### src/rtl/fetch_stage.sv
`default_nettype none
// ============================================================================
// Module      : fetch_stage
// Description : Instruction-fetch stage and IF/ID pipeline register for the
//               16-bit processor. Owns the PC, runs a request/ready
//               instruction-memory port and hands one instruction per cycle
//               to decode, handling stalls, redirects, wait states and halt.
// Ports       : clk, rst            - clock, async active-high reset
//               stall               - hold PC and IF/ID this cycle
//               redirect_valid/_pc  - taken branch/jump target from execute
//               halt_d              - decode holds a valid HALT
//               imem_req/addr       - memory request and fetch address (= pc)
//               imem_rdata/ready    - memory data and access completion
//               if_id_instr/pc_plus2/valid - IF/ID register to decode
//               halted              - fetch permanently stopped
// Revision    : 1.0 - initial release
// ============================================================================
module fetch_stage #(
    parameter logic [15:0] RESET_PC  = 16'h0000,
    parameter logic [15:0] NOP_INSTR = 16'h0800
) (
    input  logic        clk,
    input  logic        rst,
    input  logic        stall,
    input  logic        redirect_valid,
    input  logic [15:0] redirect_pc,
    input  logic        halt_d,
    input  logic [15:0] imem_rdata,
    input  logic        imem_ready,
    output logic        imem_req,
    output logic [15:0] imem_addr,
    output logic [15:0] if_id_instr,
    output logic [15:0] if_id_pc_plus2,
    output logic        if_id_valid,
    output logic        halted
);

    typedef enum logic [2:0] {
        S_FETCH   = 3'd0,   // issue request at pc (unless stalled)
        S_WAIT    = 3'd1,   // access outstanding, address held
        S_HOLD    = 3'd2,   // data arrived under stall, parked in hold_instr
        S_DRAIN   = 3'd3,   // finish a stale access, then jump to pend_pc
        S_HALTING = 3'd4,   // finish a stale access, then stop
        S_HALTED  = 3'd5    // stopped until reset
    } state_t;

    state_t      r_state_q,      w_state_d;
    logic [15:0] r_pc_q,         w_pc_d;
    logic [15:0] r_instr_q,      w_instr_d;
    logic [15:0] r_pc_plus2_q,   w_pc_plus2_d;
    logic        r_valid_q,      w_valid_d;
    logic [15:0] r_pend_pc_q,    w_pend_pc_d;
    logic [15:0] r_hold_instr_q, w_hold_instr_d;

    logic [15:0] w_pc_inc;
    logic        w_deliver;
    logic        w_bubble;
    logic [15:0] w_deliver_data;
    logic        w_req;

    // Natural 16-bit overflow gives the required wrap from 16'hFFFE to 0.
    assign w_pc_inc = r_pc_q + 16'd2;

    always_comb begin
        w_state_d      = r_state_q;
        w_pc_d         = r_pc_q;
        w_pend_pc_d    = r_pend_pc_q;
        w_hold_instr_d = r_hold_instr_q;
        w_deliver      = 1'b0;
        w_bubble       = 1'b0;
        w_deliver_data = imem_rdata;

        case (r_state_q)
            S_FETCH, S_WAIT, S_HOLD, S_DRAIN: begin
                // A same-cycle redirect squashes the halt, so halt only acts alone.
                if (halt_d && !redirect_valid) begin
                    w_bubble = 1'b1;
                    if (r_state_q == S_WAIT || r_state_q == S_DRAIN) begin
                        w_state_d = S_HALTING;
                    end else begin
                        w_state_d = S_HALTED;
                    end
                end else begin
                    case (r_state_q)
                        S_FETCH: begin
                            if (redirect_valid) begin
                                w_pc_d   = redirect_pc;
                                w_bubble = 1'b1;
                            end else if (stall) begin
                                w_state_d = S_FETCH;
                            end else if (imem_ready) begin
                                w_deliver = 1'b1;
                            end else begin
                                w_bubble  = 1'b1;
                                w_state_d = S_WAIT;
                            end
                        end
                        S_WAIT: begin
                            if (redirect_valid) begin
                                w_bubble = 1'b1;
                                if (imem_ready) begin
                                    w_pc_d    = redirect_pc;
                                    w_state_d = S_FETCH;
                                end else begin
                                    // The access at the old pc must still complete.
                                    w_pend_pc_d = redirect_pc;
                                    w_state_d   = S_DRAIN;
                                end
                            end else if (imem_ready) begin
                                if (stall) begin
                                    w_hold_instr_d = imem_rdata;
                                    w_state_d      = S_HOLD;
                                end else begin
                                    w_deliver = 1'b1;
                                    w_state_d = S_FETCH;
                                end
                            end else if (!stall) begin
                                w_bubble = 1'b1;
                            end
                        end
                        S_HOLD: begin
                            if (redirect_valid) begin
                                w_pc_d    = redirect_pc;
                                w_bubble  = 1'b1;
                                w_state_d = S_FETCH;
                            end else if (!stall) begin
                                w_deliver      = 1'b1;
                                w_deliver_data = r_hold_instr_q;
                                w_state_d      = S_FETCH;
                            end
                        end
                        S_DRAIN: begin
                            w_bubble = 1'b1;
                            if (redirect_valid) begin
                                w_pend_pc_d = redirect_pc;
                            end
                            if (imem_ready) begin
                                // The newest redirect target is the one to follow.
                                w_pc_d    = redirect_valid ? redirect_pc : r_pend_pc_q;
                                w_state_d = S_FETCH;
                            end
                        end
                        default: begin
                            w_state_d = r_state_q;
                        end
                    endcase
                end
            end
            S_HALTING: begin
                if (imem_ready) begin
                    w_state_d = S_HALTED;
                end
            end
            default: begin
                w_state_d = r_state_q;
            end
        endcase

        w_instr_d    = r_instr_q;
        w_pc_plus2_d = r_pc_plus2_q;
        w_valid_d    = r_valid_q;
        if (w_deliver) begin
            w_instr_d    = w_deliver_data;
            w_pc_plus2_d = w_pc_inc;
            w_valid_d    = 1'b1;
            w_pc_d       = w_pc_inc;
        end else if (w_bubble) begin
            w_instr_d = NOP_INSTR;
            w_valid_d = 1'b0;
        end
    end

    always_comb begin
        case (r_state_q)
            S_FETCH:                   w_req = !stall;
            S_WAIT, S_DRAIN, S_HALTING: w_req = 1'b1;
            default:                   w_req = 1'b0;
        endcase
    end

    always_ff @(posedge clk or posedge rst) begin
        if (rst) begin
            r_state_q      <= S_FETCH;
            r_pc_q         <= RESET_PC;
            r_instr_q      <= NOP_INSTR;
            r_pc_plus2_q   <= 16'h0000;
            r_valid_q      <= 1'b0;
            r_pend_pc_q    <= 16'h0000;
            r_hold_instr_q <= 16'h0000;
        end else begin
            r_state_q      <= w_state_d;
            r_pc_q         <= w_pc_d;
            r_instr_q      <= w_instr_d;
            r_pc_plus2_q   <= w_pc_plus2_d;
            r_valid_q      <= w_valid_d;
            r_pend_pc_q    <= w_pend_pc_d;
            r_hold_instr_q <= w_hold_instr_d;
        end
    end

    // Gating with rst lets reset abandon an in-flight access immediately.
    assign imem_req       = w_req && !rst;
    assign imem_addr      = r_pc_q;
    assign if_id_instr    = r_instr_q;
    assign if_id_pc_plus2 = r_pc_plus2_q;
    assign if_id_valid    = r_valid_q;
    assign halted         = (r_state_q == S_HALTED);

endmodule
`default_nettype wire

### config.mk
export PLATFORM = ihp-sg13g2
export DESIGN_NAME = fetch_stage
export DESIGN_NICKNAME = d
export VERILOG_FILES = /design/src/rtl/fetch_stage.sv
export SDC_FILE = /design/constraint.sdc
export NUM_CORES = 1
export LEC_CHECK = 0
export ABC_AREA = 1
export BUFFER_PORTS_ARGS = -buffer_cell sg13g2_buf_2
export CAP_MARGIN = 20
export CORE_ASPECT_RATIO = 1.5
export CORE_MARGIN = 25
export CORE_UTILIZATION = 40
export CTS_BUF_LIST = sg13g2_buf_4
export DETAILED_ROUTE_END_ITERATION = 12
export GPL_TIMING_DRIVEN = 0
export SETUP_SLACK_MARGIN = 0.2
export SLEW_MARGIN = 0
export SYNTH_ARGS = -nofsm -noshare
export SYNTH_HDL_FRONTEND = slang
export SYNTH_SLANG_ARGS = --single-unit
### constraint.sdc
create_clock -name clk -period 3.75 [get_ports clk]
set_clock_uncertainty 0.05 [all_clocks]
set_input_delay 0.5625 -clock clk [delete_from_list [all_inputs] [get_ports clk]]
set_output_delay 0.5625 -clock clk [all_outputs]
set_load 0.02 [all_outputs]
---- Yosys cells after proc, flatten, opt, wreduce, memory -nomap -nowiden ----
Cells that the tools add are included.
operators by class
  add/subtract/negate cells ............... 1
  mux-type cells .......................... 56
  bitwise logic cells ..................... 2
  reduce and logical (&&, ||, !) cells .... 19
  equality and inequality tests ........... 19
operators with widths
  kind                   count
  $mux 16                17
  $pmux 16 s3            1
  $pmux 16 s2            1
  $mux 3                 10
  $mux 1                 20
  $add 16x2->16 const B  1
  $ne 5x5->1 const B     3
  $pmux 3 s4             1
  $reduce_and 5->1       2
  $ne 3x3->1 const B     3
  $ne 2x2->1 const B     4
  $ne 4x4->1 const B     2
  $reduce_and 8->1       1
  $reduce_bool 2->1      4
  $reduce_and 7->1       1
  $eq 3x2->1 const B     2
  $eq 3x3->1 const B     2
  $ne 6x6->1 const B     1
  $pmux 3 s2             1
  $mux 2                 2
  $pmux 1 s4             1
  $reduce_bool 4->1      1
  $reduce_or 4->1        1
  $eq 3x1->1 const B     1
  other kinds (10)       14
storage, ports and cells
  input port bits ......................... 38
  register bits ........................... 84

---- Logic depth before layout (Yosys ltp) ----
Gate-level depths: netlist (run 1).
  word-level depth ........................ 8
  gate-level depth with buffers ........... 12
  depth with buffers taken out ............ 12

---- Worst setup path after synthesis (run 1) ----
Ideal clock, no wire load.
  kind .................................... input port to flip-flop
  from .................................... input redirect_valid
  to ...................................... register r_pc_q[0], in the netlist imem_addr[0]
  arrival ................................. 1,506 ps
  setup time .............................. 122 ps
  data required time ...................... 3,578 ps
  stages on the path ...................... 8
  slack ................................... 2,072 ps
  buffers on the path ..................... 1
  path through ............................ nor4_2 a21o_1 nand2_2 nand2_1 nand2_1 buf_2 a21oi_1 mux2_1
on the way
  word-level cells in the longest chain between the ends .. 6
  elaborated cells between the ends (all ways) .. 22
  those cells by class .................... 5 x eq/ne; 12 x mux; 5 x reduce/logical
RTL lines
  what                                                          RTL line  text
  start: declaration                                            25        input logic redirect_valid,
  $mux 1 (tied with other cells)                                122       if (redirect_valid) begin
  $pmux 1 s3 (tied with other cells)                            84        case (r_state_q)
  $mux 1 or $pmux 16 s3 (tied branches)                         76, 84
  $mux 1 or $mux 16 (tied branches)                             73, 76
  $ne 3x3->1 (no source line) (tied with other cells)           n/a
  $reduce_and 7->1 (no source line) or $mux 16 (tied branches)  n/a
  end signal: assignment                                        192       r_pc_q <= w_pc_d;
  end: declaration                                              48        logic [15:0] r_pc_q, w_pc_d;
Several ways; a longest one is shown, not always the timed one. The select of a mux whose other input is x is not followed.
A chain may end at the register's enable or synchronous reset.

---- Worst setup path after layout (run 1) ----
  from .................................... input redirect_valid
  to ...................................... register r_pend_pc_q[12]
on the way
  word-level cells in the longest chain between the ends .. 4
  elaborated cells between the ends (all ways) .. 7
  those cells by class .................... 1 x eq/ne; 2 x mux; 1 x bitwise; 3 x reduce/logical
RTL lines
  what                               RTL line  text
  $logic_not 1->1                    76        if (halt_d && !redirect_valid) begin
  $logic_and 1x1->1                  76
  $not 1->1 (no source line)         n/a
  $reduce_and 5->1 (no source line)  n/a
  end signal: assignment             196       r_pend_pc_q <= w_pend_pc_d;
  end: declaration                   52        logic [15:0] r_pend_pc_q, w_pend_pc_d;
Several ways; a longest one is shown, not always the timed one.

==> results of run 1 <==
-- Yosys cell counts --
master           instances  area, um^2
sg13g2_nand2_2           3        32.7
sg13g2_nor3_2            3        49.0
sg13g2_a21o_1            3        38.1
sg13g2_nor2_1           72         523
sg13g2_buf_2             6        54.4
sg13g2_a21oi_1          74         671
sg13g2_nand3_1          19         172
sg13g2_inv_1            81         441
sg13g2_nand2_1          68         494
sg13g2_nor4_2            1        21.8
sg13g2_dfrbpq_1         84        4120
sg13g2_mux2_1            2        36.3
sg13g2_o21ai_1         110         998
sg13g2_nor3_1            2        18.1
sg13g2_inv_2             1        7.26
sg13g2_nand2b_1         32         290
sg13g2_buf_1            27         196
sg13g2_buf_4             3        43.5
sg13g2_nand4_1           3        32.7
sg13g2_a22oi_1           8        86.8
-- state kept, by name (all words and copies together) (netlist names) --
signal and cells:
r_pend_pc_q 16, imem_addr 16, if_id_instr 16, if_id_valid 1
if_id_pc_plus2 16, r_hold_instr_q 16, r_state_q 3
-- cells by family after synthesis --
| kind of cell | share of synthesized area (%) |
|---|---|
| AND/OR/NAND/NOR | 19.6 |
| buffers and inverters | 8.92 |
| flip-flops | 49.5 |
| multiplexers | 0.436 |
| AO/OA/AOI/OAI | 21.6 |
-- per-layer routing --
metal   GRT usage (%)  vias to the layer above  wire length (um)  share of wire (%)
Metal5              0                        -                35               0.17
Metal4          0.306                        2              1170                5.8
Metal3           11.0                      154              8700                 43
Metal2           18.6                     2101             10300                 51
Metal1              -                     2342                 -                  -
-- path summary, 6_finish.rpt --
kind,cells past startpoint,startpoint,endpoint
min in group asynchronous,3,rst,r_hold_instr_q[4]
max,12,redirect_valid,r_pend_pc_q[12]
min,2,if_id_instr[14],if_id_instr[14]
min reg2reg,2,if_id_instr[14],if_id_instr[14]
max in group asynchronous,4,rst,r_hold_instr_q[6]
max reg2reg,12,r_state_q[1],if_id_pc_plus2[6]
-- area by class of cell --
class | instances | area (um^2)
clock buffer | 17 | 247
timing repair buffer | 134 | 1130
fill | 1262 | 10600
multi-input combinational | 400 | 3460
buffer | 36 | 294
inverter | 82 | 448
clock inverter | 12 | 65.3
sequential | 84 | 4120
-- power groups by stage --
stage	Combinational [mW]	Sequential [mW]	Clock, mW
after CTS	0.597	1.66	0.400
after detailed placement	0.594	1.67	0
after global routing	0.661	1.68	0.433
after global placement	0.570	1.68	0
after floorplan	0.294	1.73	0
final	0.586	1.66	0.389
-- worst max-delay path, stage by stage --
cell            delay [ps]
sg13g2_buf_2            70
sg13g2_buf_2            90
sg13g2_buf_1           160
sg13g2_nor2_1          150
sg13g2_nor2_1           90
sg13g2_inv_1            50
sg13g2_a21oi_1         240
sg13g2_inv_1           110
sg13g2_buf_1           160
sg13g2_buf_1           130
sg13g2_buf_1           170
sg13g2_o21ai_1         140
==> key figures, run 1 <==
Status
  • Run status: finished with violations
  • Failing checks: fanout limit

STA
  • Worst slew pin tran: 295 ps
  • Unrepaired setup endpoints after global routing: false
  • Post-route worst hold slack: approximately 250 ps
  • Final setup violation count: 0
  • Max transition margin: between 80% and 90%
  • Final worst-path cycle share: around 53%
  • Total negative setup slack: 0 ps
  • Peak clock frequency supported by timing: ~500 MHz
  • Worst setup margin: 1740 ps
  • Final Max Slew Viols: 0
  • Hold violation total from the final report: 0
  • Fin crit period: approximately 2000 ps
  • Max-fanout violation count: 1

Die
  • Area of the core region: just over 20,000 um^2
  • Number of ports placed on the die boundary: 89
  • Count of standard-cell rows: 46
  • Horizontal die dimension: around 170 um
  • Die outline area: 38,000 um^2
  • Tap cell count: 0
  • Starting density of the core: 40.9%
  • Die outline height: 227 um

Setup path
  • Register-to-Register Setup Slack: around 1800 ps
  • Type of the worst setup path: in -> reg
  • Required time at the endpoint of the critical path: approximately 3900 ps
  • Kind of capture point of the worst setup path: register
  • Critical path peak fanout: 8
  • Crit path launch type: input port
  • Arrival @ worst endpoint: ~2100 ps

Layout
  • Antenna cell count: 0
  • Leading cell type in the layout, fill and taps excluded: sg13g2_o21ai_1
  • Growth of design area from synthesis to finish: 17.3%
  • Final #Nets: 793
  • Non-filler cells in the finished layout: approximately 770
  • Finished Core Util: 47.9%
  • Share of layout cells above drive strength 1: between 10% and 20%
  • Area of all placed cells without fillers: 9760 um^2
  • Most used cells in the layout excluding fill and tap cells: sg13g2_o21ai_1, sg13g2_buf_2, sg13g2_inv_1, sg13g2_dfrbpq_1

CTS
  • Number of buffers on the longest clock path: 2
  • CTS Hold Buffers Added: 0
  • Number of buffers created by CTS: 17
  • Post-cts resize count: 0
  • Clock transition at path regs: roughly 50 ps
  • Sinks on the clock net: 84
  • Clock H-tree levels: 4
  • Number of buffers added for setup after CTS: 0
  • Clock tree from TritonCTS: built
  • Clock tree root buffer cell: sg13g2_buf_4
  • Clock latency of the later-clocked register in the worst-skew pair: between 200 and 300 ps

Power
  • Power density of the placed cells: 270 nW/um^2
  • Maximum resistive drop on vdd: between 0.004 and 0.005 V
  • Switch share: around a quarter
  • Relative contribution of combinational cells to total power: between 20% and 30%
  • Cell internal power dissipation: around 2.0 mW
  • Net switching power of the design: about 660 uW
  • Static Leakage: roughly 700 nW
  • Sequential share of power: 63.0%
  • Overall Power: roughly 2.6 mW
  • Clock network power share: roughly 15%

Detailed routing
  • DR WL/cell: ~26 um
  • Number of iterations in the first detailed-routing pass: 4
  • Detail-routed via count per cell: 6.01
  • Detail Route Antenna Nets: 0
  • DRC viols: 0
  • Final routed wirelength across all metal layers: 20,200 um
  • DRC violation total after the first TritonRoute iteration: between 200 and 250
  • Via total after detailed routing: about 4,600

Global route
  • Via count of the first global-routing pass: 4,568
  • Initial antenna violation count: 0
  • Maximum number of pins on one net before global-route repair: 17
  • Remaining global-route overflow: 0
  • All-Layer GR Usage: under 10%
  • Global-route wire length before repair: between 30,000 and 40,000 um

Synth
  • Post-synthesis sequential element count: 84
  • Mapped Nets: 640
  • Count of yosys warnings during synthesis: 1
  • Number of distinct library cells after synthesis: 20
  • Avg Synthesized Cell Area: around 14 um^2
  • Instance count of the mapped netlist: between 600 and 700
  • Syn Std Cell Area: approximately 8300 um^2
  • Sequential area share after synthesis: 49.5%

Place
  • Pre-CTS setup slack: ~1400 ps
  • Placement Cell Area: 9450 um^2
  • RePlAce Congestion: about 0.54
  • Sum of net half-perimeters after detailed placement: 16,500 um
  • Port bufs: a little under 90
  • Placed Instances: between 700 and 800

Flow run
  • Number of max-cap violations: 0

Hold path
  • Classification of the worst-slack hold path: reg -> reg
(Power assumes the default switching activity.)
==> run 2: changes to the inputs <==
- clock period: 3.75 -> 2.1 ns (I/O delays scaled with it)
==> run 2 against run 1 <==
  * The flow still finishes with violations (fanout limit)
  * Total power is 79% higher
  * Worst hold slack worse by 73 ps
  * Clock power is 81% higher
  * Setup slack worse by 1400 ps
  * Non-clock buffer count is 4 higher
  * Critical path depth is 1 higher
  * Sequential share of layout area is 0.25 points lower
  * Die area stayed put
==> key figures, run 2 (synthesis results as in run 1) <==
Setup path
  • Worst path buffer plus inverter count: 7 (was 8)
  • Capture point of the worst reg-to-reg path: if_id_instr[0] (was if_id_pc_plus2[6])
  • Arrival @ worst endpoint: 1870 ps (was 2120 ps)
  • Max stage delay cell, worst path: sg13g2_dfrbpq_1 (was sg13g2_a21oi_1)
  • Type of the worst setup path: reg -> reg (was in -> reg)
  • Worst Reg-to-Reg Cells: 13 (was 12)
  • Kind of capture point of the worst setup path: register (unchanged)
  • Most common cell on crit path: sg13g2_buf_4 (was sg13g2_buf_1)
  • List of cells traversed by the critical path: buf_4, inv_1, nor4_2, buf_4, a21o_1, nand2_2, inv_2, a21o_1, buf_2, buf_4, buf_2, nand2b_1, o21ai_1 (was buf_2, buf_2, buf_1, nor2_1, nor2_1, inv_1, a21oi_1, inv_1, buf_1, buf_1, buf_1, o21ai_1)
  • Critical path peak fanout: 8 (unchanged)
  • Beginning of the worst register-to-register path: r_state_q[1] (unchanged)
  • Register-to-Register Setup Slack: 360 ps (was 1780 ps)
  • Required time at the endpoint of the critical path: 2230 ps (was 3860 ps)
  • Critical path's top delay family: buffers and inverters (unchanged)
  • Crit path launch type: register (was input port)
  • Biggest cell delay along the critical path: 180 ps (was 240 ps)

Detailed routing
  • Via total after detailed routing: 4,683 (was 4,599)
  • DRC viols: 0 (unchanged)
  • DRC violation total after the first TritonRoute iteration: 243 (was 249)
  • Detail Route Antenna Nets: 0 (unchanged)
  • Detail-routed via count per cell: 6.09 (was 6.01)
  • Number of iterations in the first detailed-routing pass: 4 (unchanged)
  • Final routed wirelength across all metal layers: 20,700 um (was 20,200 um)
  • DR WL/cell: 26.9 um (was 26.4 um)

Layout
  • Non-filler cells in the finished layout: 769 (was 765)
  • Leading cell type in the layout, fill and taps excluded: sg13g2_o21ai_1 (unchanged)
  • Growth of design area from synthesis to finish: 18.0% (was 17.3%)
  • Most used cells in the layout excluding fill and tap cells: sg13g2_o21ai_1, sg13g2_buf_2, sg13g2_inv_1, sg13g2_dfrbpq_1, sg13g2_a21oi_1 (was sg13g2_o21ai_1, sg13g2_buf_2, sg13g2_inv_1, sg13g2_dfrbpq_1)
  • Antenna cell count: 0 (unchanged)
  • Share of layout cells above drive strength 1: 17.0% (was 15.8%)
  • Finished Core Util: 48.2% (was 47.9%)
  • Final #Nets: 797 (was 793)

STA
  • Worst slew pin tran: 257 ps (was 295 ps)
  • Total negative setup slack: 0 ps (unchanged)
  • Peak clock frequency supported by timing: 574 MHz
  • Fin crit period: approximately 1700 ps
  • Max-fanout violation count: 1 (unchanged)
  • Unrepaired setup endpoints after global routing: false (unchanged)
  • Max transition margin: 89.8% (was 88.2%)
  • Hold violation total from the final report: 0 (unchanged)
  • Final worst-path cycle share: between 80 and 90%
  • Final Max Slew Viols: 0 (unchanged)
  • Worst setup margin: 358 ps (was 1740 ps)
  • Final setup violation count: 0 (unchanged)

Die
  • Area of the core region: 20,400 um^2 (unchanged)
  • Number of ports placed on the die boundary: 89 (unchanged)
  • Die outline height: 227 um (unchanged)
  • Die outline area: 38,000 um^2 (unchanged)
  • Horizontal die dimension: 168 um (unchanged)
  • Starting density of the core: 40.9% (unchanged)
  • Tap cell count: 0 (unchanged)
  • Count of standard-cell rows: 46 (unchanged)

Global route
  • Via count of the first global-routing pass: 4,610 (was 4,568)
  • Remaining global-route overflow: 0 (unchanged)
  • All-Layer GR Usage: 7.40% (was 7.27%)
  • Maximum number of pins on one net before global-route repair: 17 (unchanged)
  • Initial antenna violation count: 0 (unchanged)
  • Global-route wire length before repair: 31,500 um (was 30,800 um)

Hold path
  • Worst min-delay path startpoint: imem_rdata[8] (was if_id_instr[14])
  • Depth of the worst hold-timing path: 3 (was 2)
  • Classification of the worst-slack hold path: in -> reg (was reg -> reg)
  • Hold-critical path endpoint: if_id_instr[8] (was if_id_instr[14])

Place
  • Pre-CTS setup slack: 57.9 ps (was 1440 ps)
  • Placed Instances: 736 (unchanged)
  • Port bufs: 87 (unchanged)
  • Sum of net half-perimeters after detailed placement: 16,600 um (was 16,500 um)
  • RePlAce Congestion: 0.541 (about the same)

Flow run
  • Number of max-cap violations: 0 (unchanged)

CTS
  • Clock transition at path regs: 50 ps (about the same)
  • Clock latency of the later-clocked register in the worst-skew pair: 300 ps (was 290 ps)
  • Clock tree root buffer cell: sg13g2_buf_4 (unchanged)
  • Clock tree from TritonCTS: built (unchanged)
  • Number of buffers on the longest clock path: 2 (unchanged)
  • Clock H-tree levels: 4 (unchanged)
  • Number of buffers created by CTS: 17 (unchanged)
  • Sinks on the clock net: 84 (unchanged)
  • CTS Hold Buffers Added: 0 (unchanged)

Status
  • Run status: finished with violations (unchanged)
  • Failing checks: fanout limit (unchanged)

Power
  • Maximum resistive drop on vdd: 0.00488 V (was 0.00479 V)
  • Power density of the placed cells: 481 nW/um^2 (was 270 nW/um^2)
  • Static Leakage: 696 nW (was 700 nW)
run 2: per-stage QoR:
step | cell area (um^2) | total power, mW | hold slack [ps]
2_1_floorplan | 8320 | 3.62 | 219
3_3_place_gp | 9110 | 4.00 | 227
3_5_place_dp | 9450 | 4.06 | 231
4_1_cts | 9770 | 4.75 | 148
5_1_grt | 9820 | 4.95 | 154
6_report | 9820 | 4.73 | 172
run 2: routing by layer:
layer / part of all wire, % / up-vias / global-route usage (%) / wire (um)
Metal1: - / 2360 / - / -
Metal2: 52 / 2161 / 19.4 / 10800
Metal3: 42 / 162 / 10.9 / 8770
Metal4: 5.5 / 0 / 0.247 / 1140
Metal5: 0 / - / 0 / 0
run 2: area by class of cell:
| type | count | area (um^2) |
|---|---|---|
| buffer | 36 | 294 |
| clock buffer | 17 | 247 |
| clock inverter | 12 | 65.3 |
| fill | 1259 | 10500 |
| inverter | 82 | 452 |
| multi-input combinational | 400 | 3470 |
| sequential | 84 | 4120 |
| timing repair buffer | 138 | 1180 |
run 2: power by group:
| group | internal, mW | switching [mW] |
|---|---|---|
| Clock | 0.313 | 0.393 |
| Combinational | 0.415 | 0.638 |
| Sequential | 2.79 | 0.174 |
| Total | 3.52 | 1.21 |
run 2: worst max-delay path by stage:
stage                              to      startpoint  depth (start not counted)  slack (ps)
global placement      if_id_instr[12]  redirect_valid                         10         320
detailed placement  if_id_pc_plus2[3]  redirect_valid                         12          60
global route           if_id_instr[0]    r_state_q[1]                         13         210
finish                 if_id_instr[0]    r_state_q[1]                         13         360
floorplan               imem_addr[14]    imem_addr[1]                         10         610
CTS                 if_id_pc_plus2[4]    r_state_q[1]                         12         250
run 2: tightest hold or removal path, delay by kind of cell:
| family | cells | cell delay, ps |
|---|---|---|
| AO/OA/AOI/OAI | 2 | 120 |
| buffers and inverters | 1 | 60 |
run 2: what timing repair did:
item,in CTS,in global routing
setup buffers,0,4
endpoints found under the setup margin,8,35
pin swaps,0,2
gates resized for setup,2,7
==> run 3: changes to the inputs <==
- clock period: 2.1 -> 1.6 ns (I/O delays scaled with it)
==> run 3 against run 2 <==
  * The run ends with fanout limit, setup timing unresolved
  * Die area stayed put
  * Critical endpoint is now if_id_instr[14]
  * Largest power group unchanged
  * Non-clock buffer count is 88 higher
  * Sequential power is 32% higher
  * Critical path type unchanged
  * Utilization is 7.8 points higher
  * Critical path depth is 5 higher
==> key figures, run 3 (synthesis results as in run 1) <==
Status
  • Run status: finished with violations (unchanged)
  • Failing checks: fanout limit, setup timing (was fanout limit)

Hold path
  • Depth of the worst hold-timing path: 3 (unchanged)
  • Classification of the worst-slack hold path: in -> reg (unchanged)
  • Worst min-delay path startpoint: imem_rdata[4] (was imem_rdata[8])
  • Hold-critical path endpoint: if_id_instr[4] (was if_id_instr[8])

STA
  • Fin crit period: 1620 ps (was 1740 ps)
  • Worst setup margin: -21.4 ps (was 358 ps)
  • Peak clock frequency supported by timing: 617 MHz (was 574 MHz)
  • Hold violation total from the final report: 0 (unchanged)
  • Post-route worst hold slack: 109 ps (was 172 ps)
  • Total negative setup slack: -31.8 ps (was 0 ps)
  • Worst slew pin tran: 260 ps (was 257 ps)
  • Unrepaired setup endpoints after global routing: true (was false)
  • Final setup violation count: 2 (was 0)
  • Max-fanout violation count: 1 (unchanged)
  • Final Max Slew Viols: 0 (unchanged)
  • Final worst-path cycle share: 101% (was 83.0%)
  • Max transition margin: 89.6% (was 89.8%)

Setup path
  • Worst Reg-to-Reg Cells: 18 (was 13)
  • Critical path peak fanout: 2 (was 8)
  • Required time at the endpoint of the critical path: 1720 ps (was 2230 ps)
  • Most common cell on crit path: sg13g2_buf_1 (was sg13g2_buf_4)
  • Biggest cell delay along the critical path: 200 ps (was 180 ps)
  • Register-to-Register Setup Slack: -20 ps (was 360 ps)
  • Critical path's top delay family: buffers and inverters (unchanged)
  • Beginning of the worst register-to-register path: r_state_q[1] (unchanged)
  • Worst path buffer plus inverter count: 15 (was 7)
  • Type of the worst setup path: reg -> reg (unchanged)
  • Arrival @ worst endpoint: 1740 ps (was 1870 ps)
  • Max stage delay cell, worst path: sg13g2_dfrbpq_2 (was sg13g2_dfrbpq_1)
  • Crit path launch type: register (unchanged)
  • Kind of capture point of the worst setup path: register (unchanged)
  • List of cells traversed by the critical path: buf_8, inv_8, nor4_2, buf_1, buf_1, buf_1, buf_1, buf_1, buf_1, buf_1, buf_1, buf_1, buf_1, buf_1, buf_1, buf_2, o21ai_1, o21ai_1 (was buf_4, inv_1, nor4_2, buf_4, a21o_1, nand2_2, inv_2, a21o_1, buf_2, buf_4, buf_2, nand2b_1, o21ai_1)
  • Capture point of the worst reg-to-reg path: if_id_instr[14] (was if_id_instr[0])

Flow run
  • Number of max-cap violations: 0 (unchanged)

CTS
  • CTS Hold Buffers Added: 0 (unchanged)
  • Number of buffers on the longest clock path: 2 (unchanged)
  • Clock tree root buffer cell: sg13g2_buf_4 (unchanged)
  • Clock latency of the later-clocked register in the worst-skew pair: 300 ps (about the same)
  • Number of buffers created by CTS: 17 (unchanged)
  • Clock tree from TritonCTS: built (unchanged)
  • Clock transition at path regs: 50 ps (about the same)
  • Clock H-tree levels: 4 (unchanged)
  • Sinks on the clock net: 84 (unchanged)

Layout
  • Number of filler cells placed in the layout: 1,152 (was 1,259)
  • Most used cells in the layout excluding fill and tap cells: sg13g2_buf_2, sg13g2_buf_1, sg13g2_o21ai_1, sg13g2_inv_1, sg13g2_dfrbpq_1 (was sg13g2_o21ai_1, sg13g2_buf_2, sg13g2_inv_1, sg13g2_dfrbpq_1, sg13g2_a21oi_1)
  • Sequential Area: 4130 um^2 (was 4120 um^2)
  • Finished Core Util: 56.0% (was 48.2%)
  • Antenna cell count: 0 (unchanged)
  • Multi-input logic area: 3580 um^2 (was 3470 um^2)
  • Growth of design area from synthesis to finish: 37.1% (was 18.0%)
  • Share of layout cells above drive strength 1: 25.6% (was 17.0%)
  • Final #Nets: 885 (was 797)

Global route
  • Global-route wire length before repair: 32,900 um (was 31,500 um)
  • All-Layer GR Usage: 7.74% (was 7.40%)
  • Via count of the first global-routing pass: 4,820 (was 4,610)
  • Remaining global-route overflow: 0 (unchanged)
  • Maximum number of pins on one net before global-route repair: 17 (unchanged)
  • Initial antenna violation count: 0 (unchanged)

Power
  • Static Leakage: 638 nW (was 696 nW)
  • Maximum resistive drop on vdd: 0.00778 V (was 0.00488 V)
  • Power density of the placed cells: 564 nW/um^2 (was 481 nW/um^2)

Detailed routing
  • Final routed wirelength across all metal layers: 22,800 um (was 20,700 um)
  • DRC violation total after the first TritonRoute iteration: 262 (was 243)
  • Number of iterations in the first detailed-routing pass: 5 (was 4)
  • Detail-routed via count per cell: 5.94 (was 6.09)
  • Detail Route Antenna Nets: 0 (unchanged)
  • DRC viols: 0 (unchanged)
  • DR WL/cell: 26.6 um (was 26.9 um)
  • Via total after detailed routing: 5,105 (was 4,683)

Place
  • Sum of net half-perimeters after detailed placement: 16,800 um (was 16,600 um)
  • RePlAce Congestion: 0.528 (was 0.541)
  • Port bufs: 87 (unchanged)

Die
  • Number of ports placed on the die boundary: 89 (unchanged)
  • Tap cell count: 0 (unchanged)
  • Count of standard-cell rows: 46 (unchanged)
  • Area of the core region: 20,400 um^2 (unchanged)
  • Starting density of the core: 40.9% (unchanged)
  • Die outline height: 227 um (unchanged)
  • Horizontal die dimension: 168 um (unchanged)
  • Die outline area: 38,000 um^2 (unchanged)
==> run 3: changes by cell type in the layout (fill, tap and decap cells not counted), sizes merged <==
cell  before  now
buf      191  279
inv       94   97
==> run 3: worst max path at each step <==
stage | end | slack (ps) | cells past startpoint | start
6_report | if_id_instr[14] | -20 | 18 | r_state_q[1]
5_1_grt | if_id_instr[14] | -140 | 18 | r_state_q[1]
4_1_cts | imem_addr[15] | 10 | 11 | imem_addr[1]
3_5_place_dp | if_id_pc_plus2[15] | -420 | 12 | redirect_valid
3_3_place_gp | if_id_instr[12] | -150 | 11 | r_state_q[1]
2_1_floorplan | imem_addr[14] | 160 | 10 | imem_addr[1]
==> run 3: layout make-up <==
class / instances / area share [%]
flip-flops and latches: 84 / 36.2
multi-input cells: 400 / 31.4
repair buffers: 226 / 20.7
plain buffers: 36 / 4.44
inverters: 82 / 4.41
clock buffers: 17 / 2.16
clock inverters: 15 / 0.716
==> run 3: through the flow <==
stage | power, mW | instance area, um^2 | std cells | setup WS (ps)
floorplan | 4.76 | 8360 | 602 | 160
global placement | 5.27 | 9150 | 689 | -148
detailed placement | 5.33 | 9490 | 737 | -416
CTS | 6.33 | 11000 | 840 | 10.7
global route | 6.74 | 11400 | 860 | -137
finish | 6.43 | 11400 | 860 | -21.4
==> run 3: timing repair <==
action                     CTS  global route
pin swaps                   27            23
gates resized for setup    105            43
setup buffers               71            20
setup endpoints to repair   82            81
==> run 3: report_power, final <==
part           internal, mW  switching, mW
Combinational         0.661          0.924
Sequential             3.68          0.236
Clock                 0.416          0.514
Total                  4.75           1.67
==> run 3: worst reg2reg max path, stage by stage (launching register included) <==
cell	delay (ps)
sg13g2_dfrbpq_2	200
sg13g2_buf_8	80
sg13g2_inv_8	20
sg13g2_nor4_2	140
sg13g2_buf_1	100
sg13g2_buf_1	70
sg13g2_buf_1	60
sg13g2_buf_1	60
sg13g2_buf_1	60
sg13g2_buf_1	60
sg13g2_buf_1	60
sg13g2_buf_1	60
sg13g2_buf_1	60
sg13g2_buf_1	60
sg13g2_buf_1	60
sg13g2_buf_1	70
sg13g2_buf_2	70
sg13g2_o21ai_1	60
sg13g2_o21ai_1	80
==> run 3: layer usage <==
layer / vias up / wire, um / GRT usage, %
Metal4: 0 / 1380 / 0.495
Metal5: - / 0 / 0
Metal1: 2537 / - / -
Metal2: 2365 / 12300 / 20.8
Metal3: 203 / 9160 / 10.9
